==> src/rtl/mem_bus_arbiter_pkg.sv <==
// Shared types for the memory bus arbiter: FSM states, access size codes
// and the encoding of which requester currently owns (or last owned) the bus.
package mem_arb_pkg;

    typedef enum logic [1:0] {
        IDLE  = 2'b00,
        GNT_I = 2'b01,
        GNT_D = 2'b10
    } arb_state_e;

    typedef enum logic {
        SIDE_I = 1'b0,
        SIDE_D = 1'b1
    } grant_side_e;

    localparam logic [1:0] SZ_WORD = 2'b00;
    localparam logic [1:0] SZ_HALF = 2'b01;
    localparam logic [1:0] SZ_BYTE = 2'b10;

endpackage

==> src/rtl/mem_bus_arbiter_if.sv <==
// Bundle of the fetch, load/store and external memory bus signals.
// slave  : the arbiter itself
// master : whatever surrounds it (core requesters plus the memory)
interface mem_bus_arbiter_if #(
    parameter int AW = 32,
    parameter int DW = 32
);
    logic          i_req;
    logic [AW-1:0] i_addr;
    logic [DW-1:0] i_rdata;
    logic          i_ack;

    logic          d_req;
    logic          d_write;
    logic [1:0]    d_size;
    logic [AW-1:0] d_addr;
    logic [DW-1:0] d_wdata;
    logic [DW-1:0] d_rdata;
    logic          d_ack;

    logic          m_req;
    logic          m_write;
    logic [1:0]    m_size;
    logic [AW-1:0] m_addr;
    logic [DW-1:0] m_wdata;
    logic [DW-1:0] m_rdata;
    logic          m_ack_n;

    logic          err;

    modport slave (
        input  i_req, i_addr, d_req, d_write, d_size, d_addr, d_wdata,
        input  m_rdata, m_ack_n,
        output i_rdata, i_ack, d_rdata, d_ack,
        output m_req, m_write, m_size, m_addr, m_wdata, err
    );

    modport master (
        output i_req, i_addr, d_req, d_write, d_size, d_addr, d_wdata,
        output m_rdata, m_ack_n,
        input  i_rdata, i_ack, d_rdata, d_ack,
        input  m_req, m_write, m_size, m_addr, m_wdata, err
    );

endinterface

==> src/rtl/mem_bus_arbiter_ctr.sv <==
// Grant watchdog: counts cycles spent in a grant state and flags the cycle
// that would be the TIMEOUT-th one, so the arbiter can abort on that edge.
module arb_timeout_ctr #(
    parameter int unsigned TIMEOUT = 255
) (
    input  logic clk,
    input  logic rst,
    input  logic clr_i,
    input  logic en_i,
    output logic expired_o
);
    localparam int unsigned CW = $clog2(TIMEOUT + 1);

    logic [CW-1:0] cnt_q;
    logic [CW-1:0] cnt_d;

    assign cnt_d     = cnt_q + CW'(1);
    assign expired_o = en_i && (cnt_d == CW'(TIMEOUT));

    // Cycle counter, cleared while the arbiter is idle.
    always_ff @(posedge clk) begin
        if (rst || clr_i) begin
            cnt_q <= '0;
        end else if (en_i) begin
            cnt_q <= cnt_d;
        end
    end

endmodule

==> src/rtl/mem_bus_arbiter.sv <==
// Two-port round-robin arbiter sharing one memory bus between instruction
// fetch and load/store. Optional grant timeout enabled by ARB_TIMEOUT_EN.
//
// state | meaning
// IDLE  | bus free, choosing next requester (acked side ignored for 1 cycle)
// GNT_I | fetch owns the bus, waiting for m_ack_n low
// GNT_D | load/store owns the bus, waiting for m_ack_n low
module mem_bus_arbiter
    import mem_arb_pkg::*;
#(
    parameter int AW      = 32,
    parameter int DW      = 32,
    parameter int TIMEOUT = 255
) (
    input logic              clk,
    input logic              rst,
    mem_bus_arbiter_if.slave bus
);
    if (TIMEOUT < 1) begin : g_timeout_check
        $error("TIMEOUT must be at least 1");
    end

    arb_state_e    state_q, state_d;
    grant_side_e   last_q, last_d;
    logic          m_req_q, m_req_d;
    logic          m_write_q, m_write_d;
    logic [1:0]    m_size_q, m_size_d;
    logic [AW-1:0] m_addr_q, m_addr_d;
    logic [DW-1:0] m_wdata_q, m_wdata_d;
    logic          i_ack_q, i_ack_d;
    logic          d_ack_q, d_ack_d;
    logic [DW-1:0] i_rdata_q, i_rdata_d;
    logic [DW-1:0] d_rdata_q, d_rdata_d;
    logic          err_q, err_d;

    logic          timeout_hit;
    logic          want_i;
    logic          want_d;
    logic          done;
    logic [DW-1:0] rdata_cap;

`ifdef ARB_TIMEOUT_EN
    arb_timeout_ctr #(
        .TIMEOUT (TIMEOUT)
    ) u_timeout_ctr (
        .clk       (clk),
        .rst       (rst),
        .clr_i     (state_q == IDLE),
        .en_i      (state_q != IDLE),
        .expired_o (timeout_hit)
    );
`else
    assign timeout_hit = 1'b0;
`endif

    // A side still seeing its ack pulse has not had a chance to drop req yet.
    assign want_i    = bus.i_req && !i_ack_q;
    assign want_d    = bus.d_req && !d_ack_q;
    // A real acknowledge beats a coincident timeout; timeout returns zero data.
    assign done      = !bus.m_ack_n || timeout_hit;
    assign rdata_cap = !bus.m_ack_n ? bus.m_rdata : '0;

    // Next-state and registered-output logic.
    always_comb begin
        state_d   = state_q;
        last_d    = last_q;
        m_req_d   = m_req_q;
        m_write_d = m_write_q;
        m_size_d  = m_size_q;
        m_addr_d  = m_addr_q;
        m_wdata_d = m_wdata_q;
        i_ack_d   = 1'b0;
        d_ack_d   = 1'b0;
        i_rdata_d = i_rdata_q;
        d_rdata_d = d_rdata_q;
        err_d     = 1'b0;

        case (state_q)
            IDLE: begin
                if (want_d && (!want_i || last_q == SIDE_I)) begin
                    state_d   = GNT_D;
                    m_req_d   = 1'b1;
                    m_write_d = bus.d_write;
                    m_size_d  = bus.d_size;
                    m_addr_d  = bus.d_addr;
                    m_wdata_d = bus.d_write ? bus.d_wdata : '0;
                end else if (want_i) begin
                    state_d   = GNT_I;
                    m_req_d   = 1'b1;
                    m_write_d = 1'b0;
                    m_size_d  = SZ_WORD;
                    m_addr_d  = bus.i_addr;
                    m_wdata_d = '0;
                end
            end

            GNT_I, GNT_D: begin
                if (done) begin
                    state_d   = IDLE;
                    m_req_d   = 1'b0;
                    m_write_d = 1'b0;
                    m_size_d  = SZ_WORD;
                    m_addr_d  = '0;
                    m_wdata_d = '0;
                    err_d     = bus.m_ack_n;
                    if (state_q == GNT_I) begin
                        i_ack_d   = 1'b1;
                        i_rdata_d = rdata_cap;
                        last_d    = SIDE_I;
                    end else begin
                        d_ack_d   = 1'b1;
                        d_rdata_d = rdata_cap;
                        last_d    = SIDE_D;
                    end
                end
            end

            default: begin
                state_d = IDLE;
            end
        endcase
    end

    // State and output registers with synchronous reset.
    always_ff @(posedge clk) begin
        if (rst) begin
            state_q   <= IDLE;
            last_q    <= SIDE_I;
            m_req_q   <= 1'b0;
            m_write_q <= 1'b0;
            m_size_q  <= SZ_WORD;
            m_addr_q  <= '0;
            m_wdata_q <= '0;
            i_ack_q   <= 1'b0;
            d_ack_q   <= 1'b0;
            i_rdata_q <= '0;
            d_rdata_q <= '0;
            err_q     <= 1'b0;
        end else begin
            state_q   <= state_d;
            last_q    <= last_d;
            m_req_q   <= m_req_d;
            m_write_q <= m_write_d;
            m_size_q  <= m_size_d;
            m_addr_q  <= m_addr_d;
            m_wdata_q <= m_wdata_d;
            i_ack_q   <= i_ack_d;
            d_ack_q   <= d_ack_d;
            i_rdata_q <= i_rdata_d;
            d_rdata_q <= d_rdata_d;
            err_q     <= err_d;
        end
    end

    assign bus.m_req   = m_req_q;
    assign bus.m_write = m_write_q;
    assign bus.m_size  = m_size_q;
    assign bus.m_addr  = m_addr_q;
    assign bus.m_wdata = m_wdata_q;
    assign bus.i_ack   = i_ack_q;
    assign bus.d_ack   = d_ack_q;
    assign bus.i_rdata = i_rdata_q;
    assign bus.d_rdata = d_rdata_q;
    assign bus.err     = err_q;

endmodule

==> src/flat_wrapper.sv <==
// flat-port wrapper written by rule: the top's interface ports become plain ports
module mem_bus_arbiter_flat import mem_arb_pkg::*;
#(
    parameter int AW      = 32,
    parameter int DW      = 32,
    parameter int TIMEOUT = 255
)
  (clk, rst, bus_i_req, bus_i_addr, bus_d_req, bus_d_write, bus_d_size, bus_d_addr, bus_d_wdata, bus_m_rdata, bus_m_ack_n, bus_i_rdata, bus_i_ack, bus_d_rdata, bus_d_ack, bus_m_req, bus_m_write, bus_m_size, bus_m_addr, bus_m_wdata, bus_err);
  mem_bus_arbiter_if #(.AW(AW), .DW(DW)) bus_i ();
  input logic clk;
  input logic rst;
  input wire logic [$bits(bus_i.i_req)-1:0] bus_i_req;
  input wire logic [$bits(bus_i.i_addr)-1:0] bus_i_addr;
  input wire logic [$bits(bus_i.d_req)-1:0] bus_d_req;
  input wire logic [$bits(bus_i.d_write)-1:0] bus_d_write;
  input wire logic [$bits(bus_i.d_size)-1:0] bus_d_size;
  input wire logic [$bits(bus_i.d_addr)-1:0] bus_d_addr;
  input wire logic [$bits(bus_i.d_wdata)-1:0] bus_d_wdata;
  input wire logic [$bits(bus_i.m_rdata)-1:0] bus_m_rdata;
  input wire logic [$bits(bus_i.m_ack_n)-1:0] bus_m_ack_n;
  output wire logic [$bits(bus_i.i_rdata)-1:0] bus_i_rdata;
  output wire logic [$bits(bus_i.i_ack)-1:0] bus_i_ack;
  output wire logic [$bits(bus_i.d_rdata)-1:0] bus_d_rdata;
  output wire logic [$bits(bus_i.d_ack)-1:0] bus_d_ack;
  output wire logic [$bits(bus_i.m_req)-1:0] bus_m_req;
  output wire logic [$bits(bus_i.m_write)-1:0] bus_m_write;
  output wire logic [$bits(bus_i.m_size)-1:0] bus_m_size;
  output wire logic [$bits(bus_i.m_addr)-1:0] bus_m_addr;
  output wire logic [$bits(bus_i.m_wdata)-1:0] bus_m_wdata;
  output wire logic [$bits(bus_i.err)-1:0] bus_err;
  assign bus_i.i_req = bus_i_req;
  assign bus_i.i_addr = bus_i_addr;
  assign bus_i.d_req = bus_d_req;
  assign bus_i.d_write = bus_d_write;
  assign bus_i.d_size = bus_d_size;
  assign bus_i.d_addr = bus_d_addr;
  assign bus_i.d_wdata = bus_d_wdata;
  assign bus_i.m_rdata = bus_m_rdata;
  assign bus_i.m_ack_n = bus_m_ack_n;
  assign bus_i_rdata = bus_i.i_rdata;
  assign bus_i_ack = bus_i.i_ack;
  assign bus_d_rdata = bus_i.d_rdata;
  assign bus_d_ack = bus_i.d_ack;
  assign bus_m_req = bus_i.m_req;
  assign bus_m_write = bus_i.m_write;
  assign bus_m_size = bus_i.m_size;
  assign bus_m_addr = bus_i.m_addr;
  assign bus_m_wdata = bus_i.m_wdata;
  assign bus_err = bus_i.err;
  mem_bus_arbiter #(.AW(AW), .DW(DW), .TIMEOUT(TIMEOUT)) u_core (.clk(clk), .rst(rst), .bus(bus_i));
endmodule
==> config.mk <==
export PLATFORM = ihp-sg13g2
export DESIGN_NAME = mem_bus_arbiter_flat
export DESIGN_NICKNAME = d
export VERILOG_FILES = /design/src/rtl/mem_bus_arbiter_pkg.sv /design/src/rtl/mem_bus_arbiter_if.sv /design/src/rtl/mem_bus_arbiter_ctr.sv /design/src/rtl/mem_bus_arbiter.sv /design/src/flat_wrapper.sv
export SDC_FILE = /design/constraint.sdc
export NUM_CORES = 1
export LEC_CHECK = 0
export ABC_AREA = 1
export BUFFER_PORTS_ARGS = -buffer_cell sg13g2_buf_2
export CORE_ASPECT_RATIO = 0.7
export CORE_MARGIN = 24
export CORE_UTILIZATION = 35
export CTS_CLUSTER_SIZE = 8
export DETAILED_ROUTE_END_ITERATION = 8
export SYNTH_ARGS = -nofsm -noshare
export SYNTH_HDL_FRONTEND = slang
export SYNTH_SLANG_ARGS = --single-unit
==> constraint.sdc <==
create_clock -name clk -period 1.5 [get_ports clk]
set_input_delay 0.15 -clock clk [delete_from_list [all_inputs] [get_ports clk]]
set_output_delay 0.15 -clock clk [all_outputs]
set_load 0.05 [all_outputs]
-- Word level (Yosys, flattened, before mapping)
Cells that the tools add are included.
- bits in registers: 137
- output and inout port bits: 135
- equal/unequal tests: 4
- mux-type cells: 24
- bitwise gates (word level): 4
- reductions and logical operators: 16
- operator list (kind ; number):
    two-way mux 32 bit ; 6
    one-hot mux 32 bit (2 select lines) ; 2
    two-way mux 2 bit ; 5
    AND reduction 3 bit ; 3
    one-hot mux 2 bit (2 select lines) ; 2
    two-way mux 1 bit ; 7
    NOT 1 bit ; 4
    one-hot mux 1 bit (2 select lines) ; 2
    AND reduction 2 bit ; 2
    logical AND 1 bit ; 3
    zero test 1 bit ; 3
    != test 3 x 1 -> 1 bit, second input constant ; 1
    OR reduction 3 bit ; 1
    equality test 2 x 1 -> 1 bit, second input constant ; 1
    equality test 2 bit, second input constant ; 1
    zero test 2 bit ; 1
    != test 2 bit, second input constant ; 1
    nonzero test 2 bit ; 1
    OR reduction 2 bit ; 1
    logical OR 1 bit ; 1

-- Depth between registers and ports, before layout
Gate-level depths: netlist (run 1).
- depth in word-level cells: 7
- gate-level depth with buffers: 11
- gate-level depth less buffers: 9

-- Least setup slack after synthesis (run 1)
Ideal clock, no wire load.
- path type: flip-flop to flip-flop
- start: register u_core.i_ack_q, in the netlist u_core.bus.i_ack
- end: register u_core.m_wdata_q[0], in the netlist u_core.bus.m_wdata[0]
- library setup time: 119 ps
- arrival time: 1084 ps
- slack: 298 ps
- stages on the path, launching flop included: 12
- period minus slack after synthesis: 1202 ps
- cells stage by stage: dfrbpq_1 -> inv_2 -> nand3_1 -> nand2_2 -> buf_8 -> nand3_1 -> nand3_1 -> buf_8 -> buf_16 -> buf_16 -> a21oi_1 -> nor2_1
- word-level cells in the longest chain between the ends: 7
- elaborated cells on any way between the ends: 9
- RTL lines (what ; line ; text):
    from (decl) ; mem_bus_arbiter.sv:30 ; logic i_ack_q, i_ack_d;
    from (signal assigned) ; mem_bus_arbiter.sv:147 ; i_ack_q <= i_ack_d;
    zero test 1 bit (*) ; mem_bus_arbiter.sv:57 ; assign want_i = bus.i_req && !i_ack_q;
    logical AND 1 bit (*) ; mem_bus_arbiter.sv:57 ;
    zero test 1 bit ; mem_bus_arbiter.sv:80 ; if (want_d && (!want_i || last_q == SIDE_I)) begin
    logical OR 1 bit ; mem_bus_arbiter.sv:80 ;
    logical AND 1 bit ; mem_bus_arbiter.sv:80 ;
    != test 3 x 1 -> 1 bit (no line) or two-way mux 32 bit (tied branches) ; - ;
    AND reduction 3 bit (no line) or one-hot mux 32 bit (2 select lines) (tied branches) ; - ;
    to (signal assigned) ; mem_bus_arbiter.sv:146 ; m_wdata_q <= m_wdata_d;
    to (decl) ; mem_bus_arbiter.sv:29 ; logic [DW-1:0] m_wdata_q, m_wdata_d;
Mark *: on every way between the ends. The rest lies on a longest branch, timed or not.
A chain may end at the register's enable or synchronous reset.

-- Worst setup path in the final report (run 1)
- start: register u_core.state_q[1]
- end: register u_core.m_wdata_q[28], in the netlist u_core.bus.m_wdata[28]
- word-level cells in the longest chain between the ends: 4
- elaborated cells on any way between the ends: 9
- RTL lines (what ; line ; text):
    from (decl) ; mem_bus_arbiter.sv:23 ; arb_state_e state_q, state_d;
    from (signal assigned) ; mem_bus_arbiter.sv:140 ; state_q <= state_d;
    equality test 2 bit or equality test 2 x 1 -> 1 bit (tied branches) ; mem_bus_arbiter.sv:78 ; case (state_q)
    OR reduction 2 bit ; mem_bus_arbiter.sv:78 ;
    != test 2 bit (no line) or nonzero test 2 bit (tied branches) ; - ;
    AND reduction 3 bit (no line) ; - ;
Parallel ways exist; a longest one is shown, timed or not.

==> results.toml, run 1 <==
[sta]
rsz0062_at_grt = "no"
skew_ps = 5.177
hold_viol = 0
timing.fmax_ghz = 0.7449
setup_viol = 0
final.setup.tns_ps = 0
setup_ws_ps = 157.5
min_period_ps = 1343
drv_fanout = 1
tightest_slew_ps = 231.5
final_max_slew_viol_count = 0
max_slew_margin_pct = 90.77
finalCritPeriodShare_pct = 89.50

[global_route]
grt_max_degree = 17
antenna_found_initial = 0
grt-ovfl-total = 0
grt_pass1_wl_mm = 49.92
groute.usage.overall_pct = 7.725
grt_pass1_vias = 7094

[place]
dp_slack_ps = 177.0
dpl.hpwl_mm = 27.26
place_area_mm2 = 0.01598
gp_congestion = 0.5902
port-buffer-count = 269

[die]
die_w_um = 274.1
fp.dieH_um = 206.3
tap_cells = 0
num_rows = 41
start_util_pct = 35.75
ios = 271
core_mm2 = 0.03504
dieArea_mm2 = 0.05654

[status]
status = "finished with violations"
violations = "max-fanout violations"

[cts]
worstSkewPairLatency_ps = 360
clockRootBuffer = "buf_8"
htreeDepth = 5
cts_resized = 0
cts_tree = "built"
postCtsSetupRepairBufs = 0
cts_sinks = 137
cts-buffers-inserted = 49
clk_pin_slew_ps = 30
cts.path.max_buffers = 3
ctsHoldBuffers = 59

[yosys]
synth_cells = 801
yosysTopAreaCell = "dfrbpq_1"
synth_cell_types = 20
postSynthAreaPerCell_um2 = 15.64
synth-seq-cells = 137
ys_warn_count = 1
synth_area_mm2 = 0.01252
yosys-top-cells-area = "dfrbpq_1 (54%), nand2b_1 (9.6%), a21oi_1 (6.9%), nand2_1 (6.7%), o21ai_1 (4.7%)"
yosysTopAreaCellShare_pct = 53.59
ys_seq_area_share_pct = 53.59

[route]
wl_per_cell_um = 24.75
drc = 0
first_pass_iters = 4
drtIter0Drc = 208
avgViaCountPerCell = 4.861
wl_mm = 33.94
vias = 6664
ant_nets = 0

[pwr]
peakVddDrop_mv = 12.24
powerDensity_mw_per_mm2 = 699.9
p_leak_nw = 1153

[cells_and_area]
drive_gt1_share_pct = 25.38
final_nets = 1500
syn2layout_area_growth_pct = 47.85
finalInstanceArea_mm2 = 0.01852
antenna_cells = 0

[critical_path]
critPathRequiredTime_ps = 1730
endpoint_kind = "flip-flop"
critPathKind = "flip-flop to flip-flop"
cp-start-kind = "flip-flop"
cp_max_fo = 8
cp.arrival_ps = 1570

[worst_hold_path]
min_path_type = "input port to flip-flop"

[run]
maxCapViolCount = 0
layout make-up:
class                      count  area [um2]
clock buffer                  49        1504
clock inverter                 9       48.99
fill                        2068       16520
inverter                      73       406.4
multi-input combinational    529        4560
sequential                   137        6711
tie                          138        1002
timing repair buffer         436        4286
critical path, stage by stage, from the launching register on:
cell	delay (ps)
dfrbpq_1	230
inv_2	50
nand2_1	50
nand2_2	90
nand2_1	90
nand3_1	160
buf_1	190
buf_1	140
nand2b_1	60
nand2_1	70
nor2_1	80
per-stage QoR:
stage / utilization, % / std cells / hold slack, ps / total power, mW
after floorplan: - / 937 / 270.3 / 7.691
after global placement: 45.60 / 1252 / 274.1 / 8.357
after detailed placement: 45.62 / 1253 / 276.5 / 8.387
after CTS: 52.80 / 1370 / 1.553 / 13.06
after global routing: 52.85 / 1371 / 2.291 / 13.50
final: 52.85 / 1371 / 23.39 / 12.96
state kept, by name (all words and copies together), names as in the netlist:
name and count:
u_core.bus.i_rdata 32, u_core.bus.m_size 2, u_core.bus.m_wdata 32, u_core.bus.d_ack 1
u_core.state_q 2, u_core.bus.m_addr 32, u_core.bus.m_req 1, u_core.last_q 1
u_core.bus.d_rdata 32, u_core.bus.i_ack 1, u_core.bus.m_write 1
synthesized netlist by cell type:
library cell,n
dfrbpq_1,137
nand2b_1,132
nand2_1,116
a21oi_1,95
inv_1,68
o21ai_1,65
nand3_1,38
nor2b_1,37
nor2_1,35
buf_1,33
buf_8,14
buf_2,9
nand2_2,6
inv_2,5
buf_16,4
nor2b_2,3
a21oi_2,1
nor3_2,1
tiehi,1
tielo,1
power breakdown:
part / switching (mW) / internal [mW] / total, mW
registers: 0.143 / 5.57 / 5.71
logic: 1.70 / 1.02 / 2.72
clock network: 1.36 / 3.17 / 4.53
total: 3.20 / 9.76 / 13.0
cell usage in the layout (no fill, tap or decap), types with 3 or more instances in the layout:
cell / instances
buf_16: 16
dfrbpq_1: 137
nor2_1: 35
nand2_1: 116
nor2b_2: 3
tiehi: 137
a21oi_1: 95
o21ai_1: 65
inv_2: 5
buf_2: 278
nand3_1: 38
buf_1: 93
nand2b_1: 132
nor2b_1: 37
inv_1: 77
nand2_2: 6
buf_8: 37
dlygate4sd3_1: 60
cells by family (layout without fill, tap and decap cells):
logic type / count (synthesis) / after routing / synth area share (%)
other: 2 / 138 / 0.1159
buffers and inverters: 133 / 567 / 9.894
flip-flops: 137 / 137 / 53.59
AND/OR/NAND/NOR: 368 / 368 / 24.70
AO/OA/AOI/OAI: 161 / 161 / 11.71
layer usage:
metal | global-route usage (%) | vias to the layer above | wire length (um)
Metal2 | 18.62 | 2988 | 18120
Metal1 | - | 3623 | -
Metal4 | 0 | 0 | 472
Metal5 | 0 | - | 0
Metal3 | 12.92 | 53 | 15340
final timing paths:
path	startpoint	endpoint	slack (ps)	cells past startpoint
hold / removal	bus_m_rdata[2]	u_core.bus.d_rdata[2]$_SDFFE_PP0P_	20	3
setup reg to reg	u_core.state_q[1]$_SDFFE_PP0P_	u_core.bus.m_wdata[28]$_SDFFE_PP0P_	160	10
setup / recovery	u_core.state_q[1]$_SDFFE_PP0P_	u_core.bus.m_wdata[28]$_SDFFE_PP0P_	160	10
hold reg to reg	u_core.bus.i_rdata[1]$_SDFFE_PP0P_	u_core.bus.i_rdata[1]$_SDFFE_PP0P_	280	2
Note: power is estimated with default switching activity, not from simulation.
==> run 2: changes to the inputs <==
- RECOVER_POWER: not set -> 50
- clock period: 1.5 -> 1.3 ns (I/O delays scaled with it)
==> results.toml, run 2 (synthesized netlist as in run 1, its figures left out) <==
[sta]
skew_ps = 7.088
drv_fanout = 1
hold_viol = 0
setup_viol = 0
finalCritPeriodShare_pct = 94.66
max_slew_margin_pct = 89.39
final_max_slew_viol_count = 0
timing.fmax_ghz = 0.8127
min_period_ps = 1231
fin_hold_ws_ps = 55.50
tightest_slew_ps = 266.0

[cts]
cts.path.max_buffers = 3
cts_sinks = 137
cts-buffers-inserted = 49
clk_pin_slew_ps = 30
worstSkewPairLatency_ps = 370
cts_tree = "built"
htreeDepth = 5
clockRootBuffer = "buf_8"

[die]
die_w_um = 274.1
num_rows = 41
tap_cells = 0
core_mm2 = 0.03504
fp.dieH_um = 206.3
ios = 271
start_util_pct = 35.75
dieArea_mm2 = 0.05654

[global_route]
grt-ovfl-total = 0
antenna_found_initial = 0
grt_pass1_wl_mm = 49.98
groute.usage.overall_pct = 7.747
grt_max_degree = 17
grt_pass1_vias = 7075

[cells_and_area]
syn2layout_area_growth_pct = 48.14
final_common_cell = "buf_1"
antenna_cells = 0
layout.cells.non_filler = 1377
final_nets = 1506
drive_gt1_share_pct = 18.08
layout_common_cells = "buf_1 (192), buf_2 (167), tiehi (137), dfrbpq_1 (136), nand2b_1 (132)"

[critical_path]
cp.arrival_ps = 1480
cp-start-kind = "flip-flop"
critPathKind = "flip-flop to flip-flop"
cp_max_fo = 8
critPathRequiredTime_ps = 1550
endpoint_kind = "flip-flop"
reg2reg_depth = 8

[route]
ant_nets = 0
wl_mm = 33.70
vias = 6725
drc = 0
wl_per_cell_um = 24.47
avgViaCountPerCell = 4.884
first_pass_iters = 4
drtIter0Drc = 249

[pwr]
powerDensity_mw_per_mm2 = 805.1
p_leak_nw = 1145
peakVddDrop_mv = 59.40

[place]
dpl.hpwl_mm = 26.96
port-buffer-count = 269
gp_congestion = 0.5918
dp.cells = 1250

[run]
maxCapViolCount = 0

[worst_hold_path]
min_path_type = "input port to flip-flop"
whs_path_depth = 5

[status]
violations = "max-fanout violations"
status = "finished with violations"
-- run 2: cell count changes in the layout (fill, tap and decap cells not counted), moves of 5 or more --
cell,previous run,this run
buf_8,37,42
dlygate4sd3_1,60,67
buf_4,1,7
buf_2,278,167
buf_1,93,192
-- run 2: repair_timing --
action	in CTS	in global routing
endpoints found under the hold margin	102	0
setup buffers	0	2
gates resized for setup	0	13
hold buffers	67	0
setup endpoints to repair	0	54
-- run 2: worst paths after layout --
kind | slack (ps) | from | end
setup / recovery | 70 | u_core.state_q[0]$_SDFFE_PP0P_ | u_core.bus.m_wdata[17]$_SDFFE_PP0P_
hold / removal | 60 | bus_i_req | u_core.bus.m_req$_SDFFE_PP0P_
setup reg to reg | 70 | u_core.state_q[0]$_SDFFE_PP0P_ | u_core.bus.m_wdata[17]$_SDFFE_PP0P_
hold reg to reg | 280 | u_core.bus.i_rdata[4]$_SDFFE_PP0P_ | u_core.bus.i_rdata[4]$_SDFFE_PP0P_
-- run 2: metal layers --
layer	wire [um]	GRT usage, %	vias to the layer above
Metal5	62	0	-
Metal1	-	-	3646
Metal2	18120	18.78	2967
Metal4	686	0.1003	4
Metal3	14830	12.80	108
-- run 2: layout make-up --
type / instances / area [um2]
Clock buffer: 49 / 1504
Clock inverter: 9 / 48.99
Fill cell: 2086 / 16480
Inverter: 73 / 410.1
Multi-Input combinational cell: 529 / 4560
Sequential cell: 137 / 6713
Tie cell: 138 / 1002
Timing Repair Buffer: 442 / 4316
-- run 2: critical path, cell delays in order (launching register included) --
cell	delay [ps]
dfrbpq_1	210
nor2_1	120
nand3_1	160
nand3_1	90
buf_4	110
buf_4	120
buf_2	150
nand2b_1	80
nor2b_2	80
-- run 2: power by group --
group	internal [mW]	total, mW	switching [mW]
clock	3.66	5.25	1.58
sequential	6.42	6.59	0.163
combinational	1.15	3.11	1.96
-- run 2: metrics by stage --
stage / util [%] / worst slack (ps) / total power, mW / cell area (um2) / TNS, ps
final: 52.95 / 69.47 / 14.94 / 18550 / 0
after global routing: 52.95 / -15.23 / 15.52 / 18550 / -33.09
after CTS: 53.46 / 33.20 / 15.11 / 18730 / 0
after detailed placement: 45.91 / 57.35 / 9.695 / 16080 / 0
after global placement: 45.91 / 86.76 / 9.662 / 16080 / 0
after floorplan: - / 97.82 / 8.875 / 13510 / 0
==> run 3: changes to the inputs <==
- PLACE_DENSITY: not set -> 0.65
- clock period: 1.3 -> 1 ns (I/O delays scaled with it)
==> results.toml, run 3 (synthesized netlist as in run 1, its figures left out) <==
[status]
status = "finished with violations"
violations = "max-fanout violations, negative setup slack"

[pwr]
peakVddDrop_mv = 8.082
p_leak_nw = 1066
powerDensity_mw_per_mm2 = 984.4

[global_route]
antenna_found_initial = 0
grt_pass1_wl_mm = 52.40
groute.usage.overall_pct = 8.040
grt-ovfl-total = 0
grt_pass1_vias = 7569
grt_max_degree = 17

[die]
ios = 271
num_rows = 41
core_mm2 = 0.03504
fp.dieH_um = 206.3
tap_cells = 0
die_w_um = 274.1
start_util_pct = 35.75
dieArea_mm2 = 0.05654

[cts]
worstSkewPairLatency_ps = 360
clk_pin_slew_ps = 30
cts_tree = "built"
clockRootBuffer = "buf_8"
cts-buffers-inserted = 49
htreeDepth = 5
cts.path.max_buffers = 3
cts_sinks = 137

[sta]
skew_ps = 5.388
min_period_ps = 1142
setup_viol = 85
drv_fanout = 1
setup_ws_ps = -141.8
rsz0062_at_grt = "yes"
tightest_slew_ps = 274.5
hold_viol = 0
max_slew_margin_pct = 89.05
finalCritPeriodShare_pct = 114.2
final.setup.tns_ps = -7162
final_max_slew_viol_count = 0
timing.fmax_ghz = 0.8758

[critical_path]
reg2reg_from = "u_core.state_q[0]$_SDFFE_PP0P_"
reg2reg_depth = 11
cp.arrival_ps = 1380
regToRegSetupSlack_ps = -140
r2r_end = "u_core.bus.m_wdata[0]$_SDFFE_PP0P_"
endpoint_kind = "flip-flop"
critPathKind = "flip-flop to flip-flop"
cp_max_fo = 8
critPathRequiredTime_ps = 1240
cp-startpoint = "u_core.state_q[0]$_SDFFE_PP0P_"
cp-start-kind = "flip-flop"

[route]
drc = 0
metal3_length_mm = 15.43
first_pass_iters = 4
route.metal4.wl_um = 286
wl_per_cell_um = 24.76
wl_mm = 35.58
drtIter0Drc = 261
avgViaCountPerCell = 4.819
ant_nets = 0
vias = 6925
metal2Wirelength_mm = 19.87

[place]
port-buffer-count = 269
place_area_mm2 = 0.01681
dpl.hpwl_mm = 27.33
gp_congestion = 0.5907
dp.cells = 1282

[cells_and_area]
syn2layout_area_growth_pct = 67.33
final_common_cell = "buf_2"
drive_gt1_share_pct = 30.48
final_nets = 1565
layout.cells.non_filler = 1437
layout_common_cells = "buf_2 (225), tiehi (137), dfrbpq_1 (133), nand2b_1 (132), buf_1 (130)"
antenna_cells = 0
finalInstanceArea_mm2 = 0.02096

[worst_hold_path]
hp-start = "bus_i_addr[6]"
worst_hold_path.endpoint = "u_core.bus.m_addr[6]$_SDFFE_PP0P_"
min_path_type = "input port to flip-flop"
whs_path_depth = 5

[run]
maxCapViolCount = 0
==> run 3: changes by cell type in the layout (fill, tap and decap cells not counted), sizes merged <==
cell  before  now
buf      424  484
==> run 3: what timing repair did <==
action | in CTS | in global routing
resized for setup | 44 | 123
setup buffers | 5 | 25
endpoints found under the setup margin | 73 | 108
hold endpoints to repair | 103 | 0
cloned | 0 | 0
hold buffers | 67 | 0
pin swaps | 12 | 24
==> run 3: where the power goes <==
group,total [mW],internal (mW),switching (mW)
registers,8.57,8.35,0.216
logic,5.27,2.43,2.84
clock network,6.79,4.77,2.02
total,20.6,15.6,5.08
==> run 3: worst max-delay path by stage <==
stage               cells after the start  slack, ps                                   to
global route                           11       -200   u_core.bus.m_addr[27]$_SDFFE_PP0P_
floorplan                              11       -120   u_core.bus.m_wdata[0]$_SDFFE_PP0P_
CTS                                    11       -110  u_core.bus.m_wdata[25]$_SDFFE_PP0P_
finish                                 11       -140   u_core.bus.m_wdata[0]$_SDFFE_PP0P_
global placement                       10       -100  u_core.bus.m_wdata[31]$_SDFFE_PP0P_
detailed placement                     11       -130   u_core.bus.m_wdata[0]$_SDFFE_PP0P_
==> run 3: layer usage <==
layer   part of all wire [%]  vias up  global-route usage (%)
Metal1                     -     3765                       -
Metal3                    43       63                   13.23
Metal4                  0.80        0                       0
Metal2                    56     3097                   19.65
Metal5                     0        -                       0
==> run 3: metrics by stage <==
| stage | total power, mW | hold slack [ps] | util (%) | worst slack (ps) |
|---|---|---|---|---|
| finish | 20.63 | 54.74 | 59.82 | -141.8 |
| global route | 21.42 | 36.69 | 59.82 | -197.2 |
| CTS | 20.27 | 7.880 | 56.84 | -107.4 |
| detailed placement | 12.99 | 277.4 | 47.98 | -127.2 |
| global placement | 12.95 | 275.1 | 47.98 | -102.2 |
| floorplan | 11.54 | 203.5 | - | -124.0 |
==> run 3: critical path: stages, from the launching register on <==
cell,delay (ps)
dfrbpq_2,200
inv_2,40
nand2_1,50
nand2_2,50
nand2_1,50
nand3_1,160
buf_8,140
buf_8,90
buf_2,80
nand2b_1,50
nand2_2,50
nor2_2,50
==> run 3: final cells by class <==
| type | instances | area, um2 |
|---|---|---|
| timing repair buffer | 501 | 6434 |
| multi-input combinational | 529 | 4823 |
| tie | 138 | 1002 |
| clock buffer | 50 | 1511 |
| fill | 1889 | 14080 |
| inverter | 73 | 420.9 |
| sequential | 137 | 6719 |
| clock inverter | 9 | 48.99 |
